### config.mk
export PLATFORM = asap7
export DESIGN_NAME = unrotate16b_seq
export DESIGN_NICKNAME = d
export VERILOG_FILES = /design/src/rtl/rot16_pkg.sv /design/src/rtl/rotl_step16.sv /design/src/rtl/unrotate16b_seq.sv
export SDC_FILE = /design/constraint.sdc
export NUM_CORES = 1
export LEC_CHECK = 0
export BUFFER_PORTS_ARGS = -buffer_cell BUFx2_ASAP7_75t_R
export CORE_ASPECT_RATIO = 0.9
export CORE_UTILIZATION = 55
export CORNER = BC
export DETAILED_ROUTE_END_ITERATION = 16
export GPL_TIMING_DRIVEN = 0
export PLACE_DENSITY = 0.79
export SLEW_MARGIN = 20
export SYNTH_ARGS = -nofsm -noshare
export SYNTH_HDL_FRONTEND = slang
export SYNTH_HIERARCHICAL = 1
export SYNTH_MINIMUM_KEEP_SIZE = 0
export SYNTH_SLANG_ARGS = --single-unit
### constraint.sdc
# times in ps, capacitances in fF
create_clock -name clk -period 390 [get_ports clk]
set_input_delay 39 -clock clk [delete_from_list [all_inputs] [get_ports clk]]
set_output_delay 39 -clock clk [all_outputs]
set_load 1 [all_outputs]
### src/rtl/rot16_pkg.sv
// Shared constants, state encoding and rotate helper for the 16-bit
// rotate/unrotate family.
package rot16_pkg;

  localparam int W     = 16;
  localparam int NSTEP = 4;

  typedef enum logic [1:0] {
    IDLE = 2'd0,
    RUN  = 2'd1,
    DONE = 2'd2
  } urot_state_t;

  // Rotate left by n with pure wrap-around: y[i] = x[(i - n) mod 16].
  function automatic logic [W-1:0] rotl16(input logic [W-1:0] x, input logic [3:0] n);
    logic [W-1:0] y;
    logic [3:0]   idx;
    y = '0;
    for (int i = 0; i < W; i++) begin
      idx  = 4'(i) - n;
      y[i] = x[idx];
    end
    return y;
  endfunction

endpackage

### src/rtl/rotl_step16.sv
// One conditional rotate-left stage of the log shifter. The stage amount
// is 8 >> k, so stepping k = 0..3 walks through 8, 4, 2, 1.
module rotl_step16
  import rot16_pkg::*;
(
  input  logic [W-1:0] x,
  input  logic [1:0]   k,
  input  logic         en,
  output logic [W-1:0] y
);

  logic [3:0] step_amt;

  // Select the stage amount and apply the rotate only when this bit of the amount is set.
  always_comb begin
    step_amt = 4'd8 >> k;
    y        = en ? rotl16(x, step_amt) : x;
  end

endmodule

### src/rtl/unrotate16b_seq.sv
// Sequential 16-bit rotate-left (inverse of the barrel rotate-right).
// One rotl_step16 stage is reused for four cycles, largest amount first.
//
// Handshake: a job is accepted on any rising edge where start=1 and the
// block is in IDLE or DONE (reset low blocks acceptance). a and s3..s0 are
// captured on that edge only. busy is high for the four RUN cycles; done
// is a one-cycle pulse and w is valid from that cycle until the next job
// completes. start during RUN is dropped, not queued.
module unrotate16b_seq
  import rot16_pkg::*;
(
  input  logic         clk,
  input  logic         rstn,
  input  logic         start,
  input  logic [W-1:0] a,
  input  logic         s3,
  input  logic         s2,
  input  logic         s1,
  input  logic         s0,
  output logic         busy,
  output logic         done,
  output logic [W-1:0] w,
  output urot_state_t  dbg_state
);

  urot_state_t  state_q, state_d;
  logic [W-1:0] r_q, r_d;
  logic [3:0]   amt_q, amt_d;
  logic [1:0]   k_q, k_d;
  logic [W-1:0] w_q, w_d;

  logic [W-1:0] step_y;
  logic [1:0]   bit_sel;
  logic         step_en;

  // Amount bit for this step: amt[3] pairs with rotate-by-8, amt[0] with rotate-by-1.
  always_comb begin
    bit_sel = 2'd3 - k_q;
    step_en = amt_q[bit_sel];
  end

  rotl_step16 u_step (
    .x  (r_q),
    .k  (k_q),
    .en (step_en),
    .y  (step_y)
  );

  // Next-state logic: accept in IDLE/DONE, step through RUN, publish w on the last step.
  always_comb begin
    state_d = state_q;
    r_d     = r_q;
    amt_d   = amt_q;
    k_d     = k_q;
    w_d     = w_q;
    case (state_q)
      IDLE, DONE: begin
        if (start) begin
          r_d     = a;
          amt_d   = {s3, s2, s1, s0};
          k_d     = 2'd0;
          state_d = RUN;
        end else begin
          state_d = IDLE;
        end
      end
      RUN: begin
        r_d = step_y;
        k_d = k_q + 2'd1;
        if (k_q == 2'(NSTEP - 1)) begin
          w_d     = step_y;
          state_d = DONE;
        end
      end
      default: begin
        state_d = IDLE;
      end
    endcase
  end

  // State and datapath registers with synchronous active-low reset.
  always_ff @(posedge clk) begin
    if (!rstn) begin
      state_q <= IDLE;
      r_q     <= '0;
      amt_q   <= '0;
      k_q     <= '0;
      w_q     <= '0;
    end else begin
      state_q <= state_d;
      r_q     <= r_d;
      amt_q   <= amt_d;
      k_q     <= k_d;
      w_q     <= w_d;
    end
  end

  // Outputs decode straight from registered state, so there is no input-to-output path.
  always_comb begin
    busy      = (state_q == RUN);
    done      = (state_q == DONE);
    w         = w_q;
    dbg_state = state_q;
  end

endmodule

# After elaboration in Yosys (flattened, before gate mapping)
# Index checks and enable logic that the tools add are counted.
[op_classes]
n_addsub = 18
n_lt_le_gt_ge = 17
n_eq_ne = 5
n_shift = 1
n_mux = 42
n_reduce_logical = 6
[op_table]
columns = ["operator", "n"]
rows = [
  ["4-bit by 5-bit < comparator with 1-bit output (second input constant)", 16],
  ["1-bit binary-select mux with 4-bit select", 16],
  ["16-bit 2-to-1 mux", 2],
  ["16-bit one-hot mux with 2 select lines", 1],
  ["4-bit subtractor (first input constant)", 8],
  ["1-bit 2-to-1 mux", 18],
  ["3-bit by 4-bit subtractor with 4-bit output (first input constant)", 4],
  ["2-bit one-hot mux with 2 select lines", 2],
  ["1-bit by 4-bit subtractor with 4-bit output (first input constant)", 2],
  ["2-bit by 4-bit subtractor with 4-bit output (first input constant)", 2],
  ["2-bit AND reduction", 3],
  ["2-bit == test (second input constant)", 2],
  ["2-bit 2-to-1 mux", 2],
  ["4-bit by 2-bit >> shifter with 4-bit output (first input constant)", 1],
  ["2-bit by 3-bit < comparator with 1-bit output (second input constant)", 1],
  ["2-bit by 1-bit adder with 2-bit output (second input constant)", 1],
  ["1-bit binary-select mux with 2-bit select", 1],
  ["2-bit by 1-bit == test with 1-bit output (second input constant)", 1],
  ["2-bit logical NOT", 1],
  ["2-bit by 1-bit inequality test with 1-bit output (second input constant)", 1],
  ["2-bit inequality test (second input constant)", 1],
  ["2-bit nonzero test", 1],
  ["2-bit OR reduction", 1],
  ["2-bit subtractor (first input constant)", 1],
]
[word_totals]
register_bits = 40
inputBits = 23
wordCells = 94

# Depth between registers and ports, before layout
# Gate-level depths: netlist of the first run.
[depth]
word_depth = 6
mapped_depth = 9
depth_no_buf = 8

# Cells and area by module
# Netlist of the first run, hierarchy kept.
[by_module_without_submodules]
columns = ["module", "n_inst", "cells_each", "area_each_um2", "seq_area_each_um2"]
rows = [
  ["unrotate16b_seq", 1, 210, 27.687, 11.664],
  ["rotl_step16", 1, 104, 10.381, 0.000],
]

# Least setup slack after synthesis of the first run
# No wires, ideal clock.
[synth_path]
kind = "register to register"
start = "register k_q[1]"
end = "register w_q[11], in the netlist w[11]"
arrival_time_ps = 243.6
t_required_ps = 379.9
path_slack_ps = 136.3
stages_incl_launch_ff = 10
path_buffers = 1
synth_period_minus_slack_ps = 253.7
cell_sequence = "DFFHQNx1 OR2x4 OAI21x1 AO21x1 INVx1 BUFx2 AO21x1 OA22x2 OR4x2 OA211x2"
[synth_between]
elab_cells_between_ends = 10
[synth_lines]
columns = ["element", "line", "source"]
rows = [
  ["start, declared", "unrotate16b_seq.sv:29", "logic [1:0] k_q, k_d;"],
  ["start signal, assigned", "unrotate16b_seq.sv:93", "k_q <= k_d;"],
  ["2-bit subtractor", "unrotate16b_seq.sv:38", "bit_sel = 2'd3 - k_q;"],
  ["1-bit binary-select mux with 2-bit select", "unrotate16b_seq.sv:39", "step_en = amt_q[bit_sel];"],
  ["1-bit 2-to-1 mux (implied by the code)", "unrotate16b_seq.sv:39", ""],
  ["named net step_en", "unrotate16b_seq.sv:34", "logic step_en;"],
  ["16-bit 2-to-1 mux", "rotl_step16.sv:17", "y = en ? rotl16(x, step_amt) : x;"],
  ["named net step_y[11]", "unrotate16b_seq.sv:32", "logic [W-1:0] step_y;"],
  ["end signal, assigned", "unrotate16b_seq.sv:94", "w_q <= w_d;"],
  ["end, declared", "unrotate16b_seq.sv:30", "logic [W-1:0] w_q, w_d;"],
]
# The timed path passes the listed nets, and every way through them passes these cells. The select of a mux whose other input is x is not followed.
# A chain may end at the register's enable or synchronous reset.

# Final worst setup path of the first run
# Ends and elaborated chain as after synthesis.

==> results of run 1 <==
[cells in the mapped netlist (all sizes together)]
| library cell | count |
|---|---|
| OR3 | 1 |
| NOR2 | 1 |
| INV | 43 |
| AND4 | 2 |
| OA21 | 9 |
| OA31 | 2 |
| OAI21 | 2 |
| NAND2 | 9 |
| AND2 | 18 |
| OR4 | 17 |
| OA222 | 3 |
| AO32 | 2 |
| AO221 | 17 |
| OA211 | 49 |
| OA22 | 4 |
| AND3 | 23 |
| AO21 | 26 |
| BUF | 31 |
| AOI21 | 1 |
| OR2 | 12 |
| AO211 | 1 |
| DFFHQN | 40 |
| AO22 | 1 |
[worst max-delay path: stages, from the launching register on]
cell and delay [ps]:
DFFHQNx1 56, INVx2 24, OAI21x1 14, AO21x1 32, INVx1 30, BUFx2 32
AO21x1 19, OA22x2 20, OR4x2 27, OA211x2 25
[area by class of cell]
cell class              instances  share of cell area
multi-input cells             200               0.496
flip-flops and latches         40               0.267
repair buffers                 40              0.0669
plain buffers                  31              0.0645
inverters                      43              0.0448
well taps                      56              0.0374
clock buffers                   6              0.0184
clock inverters                 2             0.00435
[flip-flops by register name, summed over array words and instances (netlist names)]
register	cells
r_q	16
w	16
amt_q	4
dbg_state	2
k_q	2
[kinds of logic (layout without fill, tap and decap cells)]
kind of cell / after synthesis / in the layout
AND/OR/NAND/NOR: 83 / 83
buffers and inverters: 74 / 122
flip-flops: 40 / 40
AO/OA/AOI/OAI: 117 / 117
[power by group through the flow]
stage | sequential, mW | combinational [mW] | clock (mW)
final | 0.170 | 0.123 | 0.119
after global routing | 0.170 | 0.126 | 0.123
after CTS | 0.170 | 0.121 | 0.119
after detailed placement | 0.176 | 0.120 | 0
after global placement | 0.175 | 0.120 | 0
after floorplan | 0.175 | 0.102 | 0
[metal layers]
metal / track usage / vias to the layer above / part of all wire
M6: 0 / 0 / 0
M3: 0.208 / 329 / 0.47
M4: 0.0361 / 50 / 0.14
M5: 0.0292 / 0 / 0.039
M7: 0 / - / 0
M2: 0.250 / 1782 / 0.35
M1: - / 1244 / -
[worst max-delay path by stage]
stage / end / slack, ps / depth (start not counted)
after floorplan: w[11] / 136 / 9
after global placement: w[11] / 107 / 9
after detailed placement: w[3] / 107 / 9
after CTS: w[11] / 110 / 9
after global routing: w[11] / 95 / 9
final: w[11] / 105 / 9
[through the flow]
| stage | setup slack (ps) | utilization | power (mW) | instance area, µm² | hold slack [ps] |
|---|---|---|---|---|---|
| finish | 105 | 0.663 | 0.412 | 43.6 | 14.3 |
| global route | 95.4 | 0.663 | 0.419 | 43.6 | 12.5 |
| CTS | 110 | 0.663 | 0.409 | 43.6 | 13.9 |
| detailed placement | 107 | 0.648 | 0.296 | 42.6 | 51.2 |
| global placement | 107 | 0.648 | 0.296 | 42.6 | 51.1 |
| floorplan | 136 | - | 0.277 | 38.1 | 50.1 |
==> flow_summary.ini, run 1 <==
[pwr]
p_switching_mw = 0.128
vdd_ir_drop_max_mv = 2.26
internal-power_mw = 0.284
power_frac_comb = 0.299
p_seq_frac = 0.412
clockPowerShare = 0.288
powerDensity_nw_per_um2 = 9440
p_leak_nw = 29.7
switching_share = 0.310

[logic_synthesis]
synthCells = 314
ys_ff_latch = 40
synthSimpleGateAreaFrac = 0.204
synthXorXnorAreaFrac = 0
yosysSeqAreaShare = 0.306
synth_compound_gate_area_share = 0.365
yosys_warnings = 33
yosysTopAreaCell = DFFHQNx1
synth_area_leaders = DFFHQNx1 31%, OA211x2 15%, AO221x1 6.5%
synth_top_area_frac = 0.306
syn_area_per_cell_um2 = 0.121
synth_comb_area_leader = compound AO/OA/AOI/OAI gates
synth_nets = 337
synth_fa_ha_area_frac = 0
syn_area_um2 = 38.1
synth_cell_types = 32

[cells_and_area]
final_cells = 418
mostFrequentLayoutCells = 62 x BUFx2, 49 x OA211x2, 40 x DFFHQNx1, 39 x INVx1, 26 x AO21x1
multi_input_area_um2 = 21.6
area_delta_synth_final_pct = 14.6
diodes = 0
regArea_um2 = 11.7
fillers = 373
layout_commonest_cell = BUFx2
drive_gt1_frac = 0.528
layout.nets = 384

[sta]
skew_ps = 4.49
fin_setup_tns_ps = 0
fmax_mhz = 3510
relSlewSlack = 0.849
rsz0062_at_grt = false
layout_min_cycle_time_ps = 285
period_share = 0.730
setup_viol = 0
slew_violations = 0
tightest_slew_ps = 48.3
hold_violations = 0

[setup_path]
reg2reg_from = k_q[1]
rrSetupSlack_ps = 105
cp-end-kind = flip-flop
r2r_cells = 9
cp-start-kind = flip-flop
r2r_end = w[11]
cp-startpoint = k_q[1]
crit_path_max_fanout = 11
required_ps = 432
cp.arrival_ps = 327
critPathKind = reg2reg

[clock_network]
cts_buffers = 5
cts_root_buf = BUFx2
cts_max_level = 2
cts_buffer_depth = 2
hold_buffers = 0
clk_pin_slew_ps = 34
cts-resized-gates = 0
clock_latency_ps = 42
cts.sinks = 40
cts_tree = done
cts_setup_buffers = 0

[hold_path]
hp-start = s1
min_to = amt_q[1]
min_path_cells = 2
hold_path.class = in2reg

[job]
cap_violations = 0

[place]
placed_cells = 410
dpl.hpwl_um = 687
gp_congestion = 0.613
numPortBuffers = 40

[routing]
drc_errors = 0
vias_per_cell = 8.15
wl_m3_um = 440
antenna_left = 0
drt-m2-wl_um = 331
dr_wl_m4_um = 129
firstDrtPassIters = 4
routed_wl_um = 940
routedWlPerCell_um = 2.25
dr_total_vias = 3405
drtIter0Drc = 60

[grt]
grt_pass1_wl_um = 1440
overflow = 0
grt.total_usage = 0.107
first_global_vias = 2980
grt_max_degree = 15

[floorplan]
num_rows = 28
die_y_um = 9.89
core-area_um2 = 65.7
die_area_um2 = 107
die_w_um = 10.8
num_io_pins = 43
initial_core_util = 0.579

[run_status]
status = finished, final reports clean
(Power assumes the default switching activity.)
==> run 2, diff against run 1 <==
--- a/config.mk
+++ b/config.mk
@@ -7,11 +7,11 @@
 export LEC_CHECK = 0
 export BUFFER_PORTS_ARGS = -buffer_cell BUFx2_ASAP7_75t_R
 export CORE_ASPECT_RATIO = 0.9
-export CORE_UTILIZATION = 55
+export CORE_UTILIZATION = 52
 export CORNER = BC
 export DETAILED_ROUTE_END_ITERATION = 16
 export GPL_TIMING_DRIVEN = 0
-export PLACE_DENSITY = 0.79
+export PLACE_DENSITY = 0.78
 export SLEW_MARGIN = 20
 export SYNTH_ARGS = -nofsm -noshare
 export SYNTH_HDL_FRONTEND = slang
==> constraint.sdc (replaced) <==
# times in ps, capacitances in fF
create_clock -name clk -period 260 [get_ports clk]
set_input_delay 26 -clock clk [delete_from_list [all_inputs] [get_ports clk]]
set_output_delay 26 -clock clk [all_outputs]
set_load 1 [all_outputs]
==> flow_summary.ini, run 2 (synthesis results as in run 1) <==
[setup_path]
path_cells = INVx2, OA211x2, AO21x2, OA211x2, AO32x1, AO21x1, OR4x2, OA211x2
critical_path_buf_inv_count = 1
cp-start-kind = flip-flop
critPathSlowestCell = DFFHQNx1
crit_top_cell = OA211x2
crit_path_max_fanout = 7
r2r_end = w[12]
critPathKind = reg2reg
cp-startpoint = k_q[0]
required_ps = 299
cp-end-kind = flip-flop
reg2reg_from = k_q[0]
r2r_cells = 8
rrSetupSlack_ps = 9
cp_top_family = compound AO/OA/AOI/OAI gates
crit_path_max_incr_delay_ps = 52
cp.arrival_ps = 290

[floorplan]
die_y_um = 10.1
die_w_um = 11.0
num_rows = 29
die_area_um2 = 111
core-area_um2 = 70.2
initial_core_util = 0.542
num_io_pins = 43

[routing]
firstDrtPassIters = 4
drc_errors = 0
routed_wl_um = 921
routedWlPerCell_um = 2.20
dr_total_vias = 3310
drtIter0Drc = 103
vias_per_cell = 7.90
antenna_left = 0

[pwr]
p_leak_nw = 29.5
powerDensity_nw_per_um2 = 13200
vdd_ir_drop_max_mv = 3.22

[grt]
grt.total_usage = 0.101
overflow = 0
first_global_vias = 3013
grt_pass1_wl_um = 1450
grt_max_degree = 12

[place]
dpl.hpwl_um = 679
gp_congestion = 0.612
numPortBuffers = 40
placed_cells = 412

[sta]
tightest_slew_ps = 44.1
rsz0062_at_grt = false
setup_viol = 0
fin_hold_ws_ps = 4.13
layout_min_cycle_time_ps = 251
relSlewSlack = 0.862
hold_violations = 0
slew_violations = 0
period_share = 0.966
skew_ps = 3.32
fmax_mhz = 3980

[cells_and_area]
area_delta_synth_final_pct = 14.1
layout_commonest_cell = BUFx2
drive_gt1_frac = 0.535
mostFrequentLayoutCells = 62 x BUFx2, 49 x OA211x2, 39 x DFFHQNx1, 38 x INVx1, 25 x AO21x1
layout.nets = 384
diodes = 0
final_cells = 419

[run_status]
status = finished, final reports clean

[clock_network]
clock_latency_ps = 39
cts_buffer_depth = 2
cts_tree = done
cts_max_level = 2
cts_root_buf = BUFx2
cts_buffers = 5
clk_pin_slew_ps = 27
cts.sinks = 40

[hold_path]
min_to = amt_q[2]
hp-start = s2
hold_path.class = in2reg
min_path_cells = 2

[job]
cap_violations = 0
==> run 2: cell count changes in the layout (fill, tap and decap cells not counted), sizes merged <==
cell	delta
BUF	+1
INV	-2
==> run 2: timing repair <==
| item | CTS | global route |
|---|---|---|
| setup endpoints to repair | 10 | 5 |
| setup buffers | 0 | 1 |
| gates resized for setup | 3 | 1 |
| hold buffers | 0 | 0 |
==> run 2: worst max path at each step <==
stage,depth (start not counted),end,slack (ps)
2_1_floorplan,9,w[11],6
3_3_place_gp,9,w[11],-25
3_5_place_dp,9,w[11],-26
4_1_cts,9,w[11],6
5_1_grt,8,w[12],4
6_report,8,w[12],9
==> run 2: report_power, final <==
part	switching (mW)	leakage, nW	internal [mW]
clock network	0.0753	0.489	0.0570
logic	0.0921	22.5	0.0934
registers	0.00540	6.56	0.249
total	0.173	29.5	0.399
==> run 2: layer usage <==
layer | part of all wire | GRT usage | wire length (µm)
M2 | 0.35 | 0.230 | 321
M3 | 0.47 | 0.203 | 436
M4 | 0.14 | 0.0309 | 130
M5 | 0.036 | 0.0280 | 33
M6 | 0 | 0 | 0
M7 | 0 | 0 | 0
==> run 2: per-stage QoR <==
step / setup slack [ps] / area [µm²] / TNS, ps / power (mW) / util
final: 8.92 / 43.4 / 0 / 0.572 / 0.619
after detailed placement: -26.2 / 42.7 / -160 / 0.445 / 0.608
after global routing: 3.80 / 43.4 / 0 / 0.585 / 0.619
after global placement: -25.0 / 42.7 / -149 / 0.444 / 0.608
after CTS: 6.04 / 43.4 / 0 / 0.571 / 0.618
after floorplan: 6.32 / 38.1 / 0 / 0.416 / -
==> run 2: final cells by class <==
class	instances	area, µm²
flip-flops and latches	40	11.7
inverters	43	1.98
plain buffers	30	2.74
fillers	393	26.8
clock buffers	7	0.671
repair buffers	41	3.00
multi-input cells	200	21.7
well taps	58	1.69
==> run 3, diff against run 2 <==
--- a/config.mk
+++ b/config.mk
@@ -5,13 +5,14 @@
 export SDC_FILE = /design/constraint.sdc
 export NUM_CORES = 1
 export LEC_CHECK = 0
+export ABC_AREA = 1
 export BUFFER_PORTS_ARGS = -buffer_cell BUFx2_ASAP7_75t_R
 export CORE_ASPECT_RATIO = 0.9
-export CORE_UTILIZATION = 52
+export CORE_UTILIZATION = 54
 export CORNER = BC
 export DETAILED_ROUTE_END_ITERATION = 16
 export GPL_TIMING_DRIVEN = 0
-export PLACE_DENSITY = 0.78
+export PLACE_DENSITY = 0.79
 export SLEW_MARGIN = 20
 export SYNTH_ARGS = -nofsm -noshare
 export SYNTH_HDL_FRONTEND = slang
==> flow_summary.ini, run 3 <==
[logic_synthesis]
yosys_warnings = 33
syn_area_per_cell_um2 = 0.116
synthCells = 423
yosys-top-cells-count = 73 x INVx1, 55 x NAND2x1, 47 x AOI21x1
syn_area_um2 = 49.1
synth_area_leaders = DFFHQNx1 24%, AOI21x1 11%, NAND2x1 9.8%
ys_ff_latch = 40
ys_async_sr_fraction = 0
yosysSeqAreaShare = 0.238
yosys.cell_count.top_type = INVx1
synth_cell_types = 31
synth_top_area_frac = 0.238
synthFlopType = DFFHQNx1
yosysTopAreaCell = DFFHQNx1
synth_nets = 446

[routing]
drtIter0Drc = 83
routedWlPerCell_um = 1.68
drc_errors = 0
antenna_left = 0
firstDrtPassIters = 4
dr_total_vias = 3454
routed_wl_um = 917
vias_per_cell = 6.33

[cells_and_area]
fillers = 518
layout.nets = 502
layout_commonest_cell = INVx1
drive_gt1_frac = 0.271
diodes = 0
mostFrequentLayoutCells = 71 x INVx1, 58 x BUFx2, 55 x NAND2x1, 47 x AOI21x1, 39 x DFFHQNx1
area_delta_synth_final_pct = 12.9

[setup_path]
cp-end-kind = flip-flop
crit_top_cell = AOI21x1
crit_path_max_fanout = 10
cp.arrival_ps = 285
required_ps = 292
crit_path_max_incr_delay_ps = 54
path_cells = NOR2x2, BUFx6f, AOI22x1, OAI21x1, BUFx3, INVx2, BUFx4f, AOI221x1, AOI21x1, INVx1, AOI21x1, NAND2x1, NOR2x1
critPathKind = reg2reg
cp-start-kind = flip-flop
critPathSlowestCell = DFFHQNx2

[grt]
overflow = 0
first_global_vias = 3351
grt_max_degree = 14
grt.total_usage = 0.0882
grt_pass1_wl_um = 1550

[floorplan]
die_y_um = 11.0
initial_core_util = 0.552
die_w_um = 12.1
num_rows = 33
num_io_pins = 43
die_area_um2 = 133
core-area_um2 = 89.0

[clock_network]
clk_pin_slew_ps = 30
clock_latency_ps = 41
cts_tree = done
cts.sinks = 40
cts_max_level = 2
cts_buffer_depth = 2
cts_buffers = 5
cts_root_buf = BUFx2

[sta]
hold_violations = 0
slew_violations = 0
relSlewSlack = 0.828
fmax_mhz = 3950
fin_setup_tns_ps = 0
setup_viol = 0
tightest_slew_ps = 55.2
layout_min_cycle_time_ps = 253
skew_ps = 3.71
setup_slack_ps = 6.78
period_share = 0.974

[place]
dp_slack_ps = -21.7
numPortBuffers = 41
gp_congestion = 0.630
dpl.hpwl_um = 738

[pwr]
vdd_ir_drop_max_mv = 5.08
powerDensity_nw_per_um2 = 12700
p_leak_nw = 35.4

[run_status]
status = finished, final reports clean

[job]
cap_violations = 0

[hold_path]
hold_path.class = in2reg
run 3: cell types whose count changed in the layout (fill, tap and decap cells not counted), sizes merged, moves of 5 or more:
cell / delta
NAND3: +25
AO221: -17
AND3: -6
AO21: -10
AOI21: +46
INV: +38
OAI21: +29
BUF: +5
NOR2: +44
OA211: -49
OR4: -17
AOI22: +6
OR2: -12
NAND2: +50
run 3: path summary, 6_finish.rpt:
kind | from | end | slack, ps | depth (start not counted)
setup / recovery | k_q[0] | r_q[2] | 7 | 13
hold / removal | s2 | amt_q[2] | 8 | 4
setup reg to reg | k_q[0] | r_q[2] | 7 | 13
hold reg to reg | amt_q[2] | amt_q[2] | 37 | 1
run 3: repair_timing:
action / CTS / global route
pin swaps: 0 / 1
gates resized for setup: 5 / 2
setup endpoints to repair: 16 / 12
hold endpoints to repair: 5 / 0
setup buffers: 1 / 2
hold buffers: 5 / 0
run 3: area by class of cell:
type | instances | area [µm²] | share of cell area
buffer | 28 | 3.63 | 0.0655
clock buffer | 6 | 0.481 | 0.00868
clock inverter | 2 | 0.175 | 0.00315
inverter | 79 | 3.79 | 0.0683
multi-input combinational | 276 | 30.2 | 0.544
sequential | 40 | 11.7 | 0.211
tap | 66 | 1.92 | 0.0347
timing repair buffer | 49 | 3.62 | 0.0652
run 3: power breakdown:
group | switching (mW) | leakage, nW | internal, mW
registers | 0.0119 | 6.54 | 0.252
clock network | 0.0854 | 0.435 | 0.0411
logic | 0.198 | 28.4 | 0.113
total | 0.295 | 35.4 | 0.406
run 3: kinds of logic (layout without fill, tap and decap cells):
group | Yosys count | count (layout) | synth area share
buffers and inverters | 107 | 164 | 0.149
AOI/OAI and AO/OA | 112 | 112 | 0.263
DFF | 40 | 40 | 0.238
and+or+nand+nor | 163 | 163 | 0.347
xor gates and xnor gates | 1 | 1 | 0.00327
run 3: worst max-delay path, delay by kind of cell, from the launching register on:
family	cells	cell delay (ps)
AO/OA/AOI/OAI	5	68
buffers and inverters	5	88
flip-flops	1	54
AND/OR/NAND/NOR	3	30
run 3: metrics by stage:
stage | util | cells | hold slack (ps) | power, mW | area (µm²)
floorplan | - | 423 | 28.6 | 0.541 | 49.1
global route | 0.623 | 546 | 6.18 | 0.724 | 55.5
finish | 0.623 | 546 | 7.99 | 0.702 | 55.5
CTS | 0.621 | 544 | 7.29 | 0.701 | 55.3
detailed placement | 0.607 | 530 | 36.3 | 0.577 | 54.0
global placement | 0.607 | 530 | 35.7 | 0.575 | 54.0
run 3: per-layer routing:
layer	vias to the layer above	GRT usage	wire, µm
M1	1439	-	-
M2	1754	0.209	354
M3	218	0.174	443
M4	43	0.0186	85
M5	0	0.0266	34
M6	0	0	0
M7	-	0	0
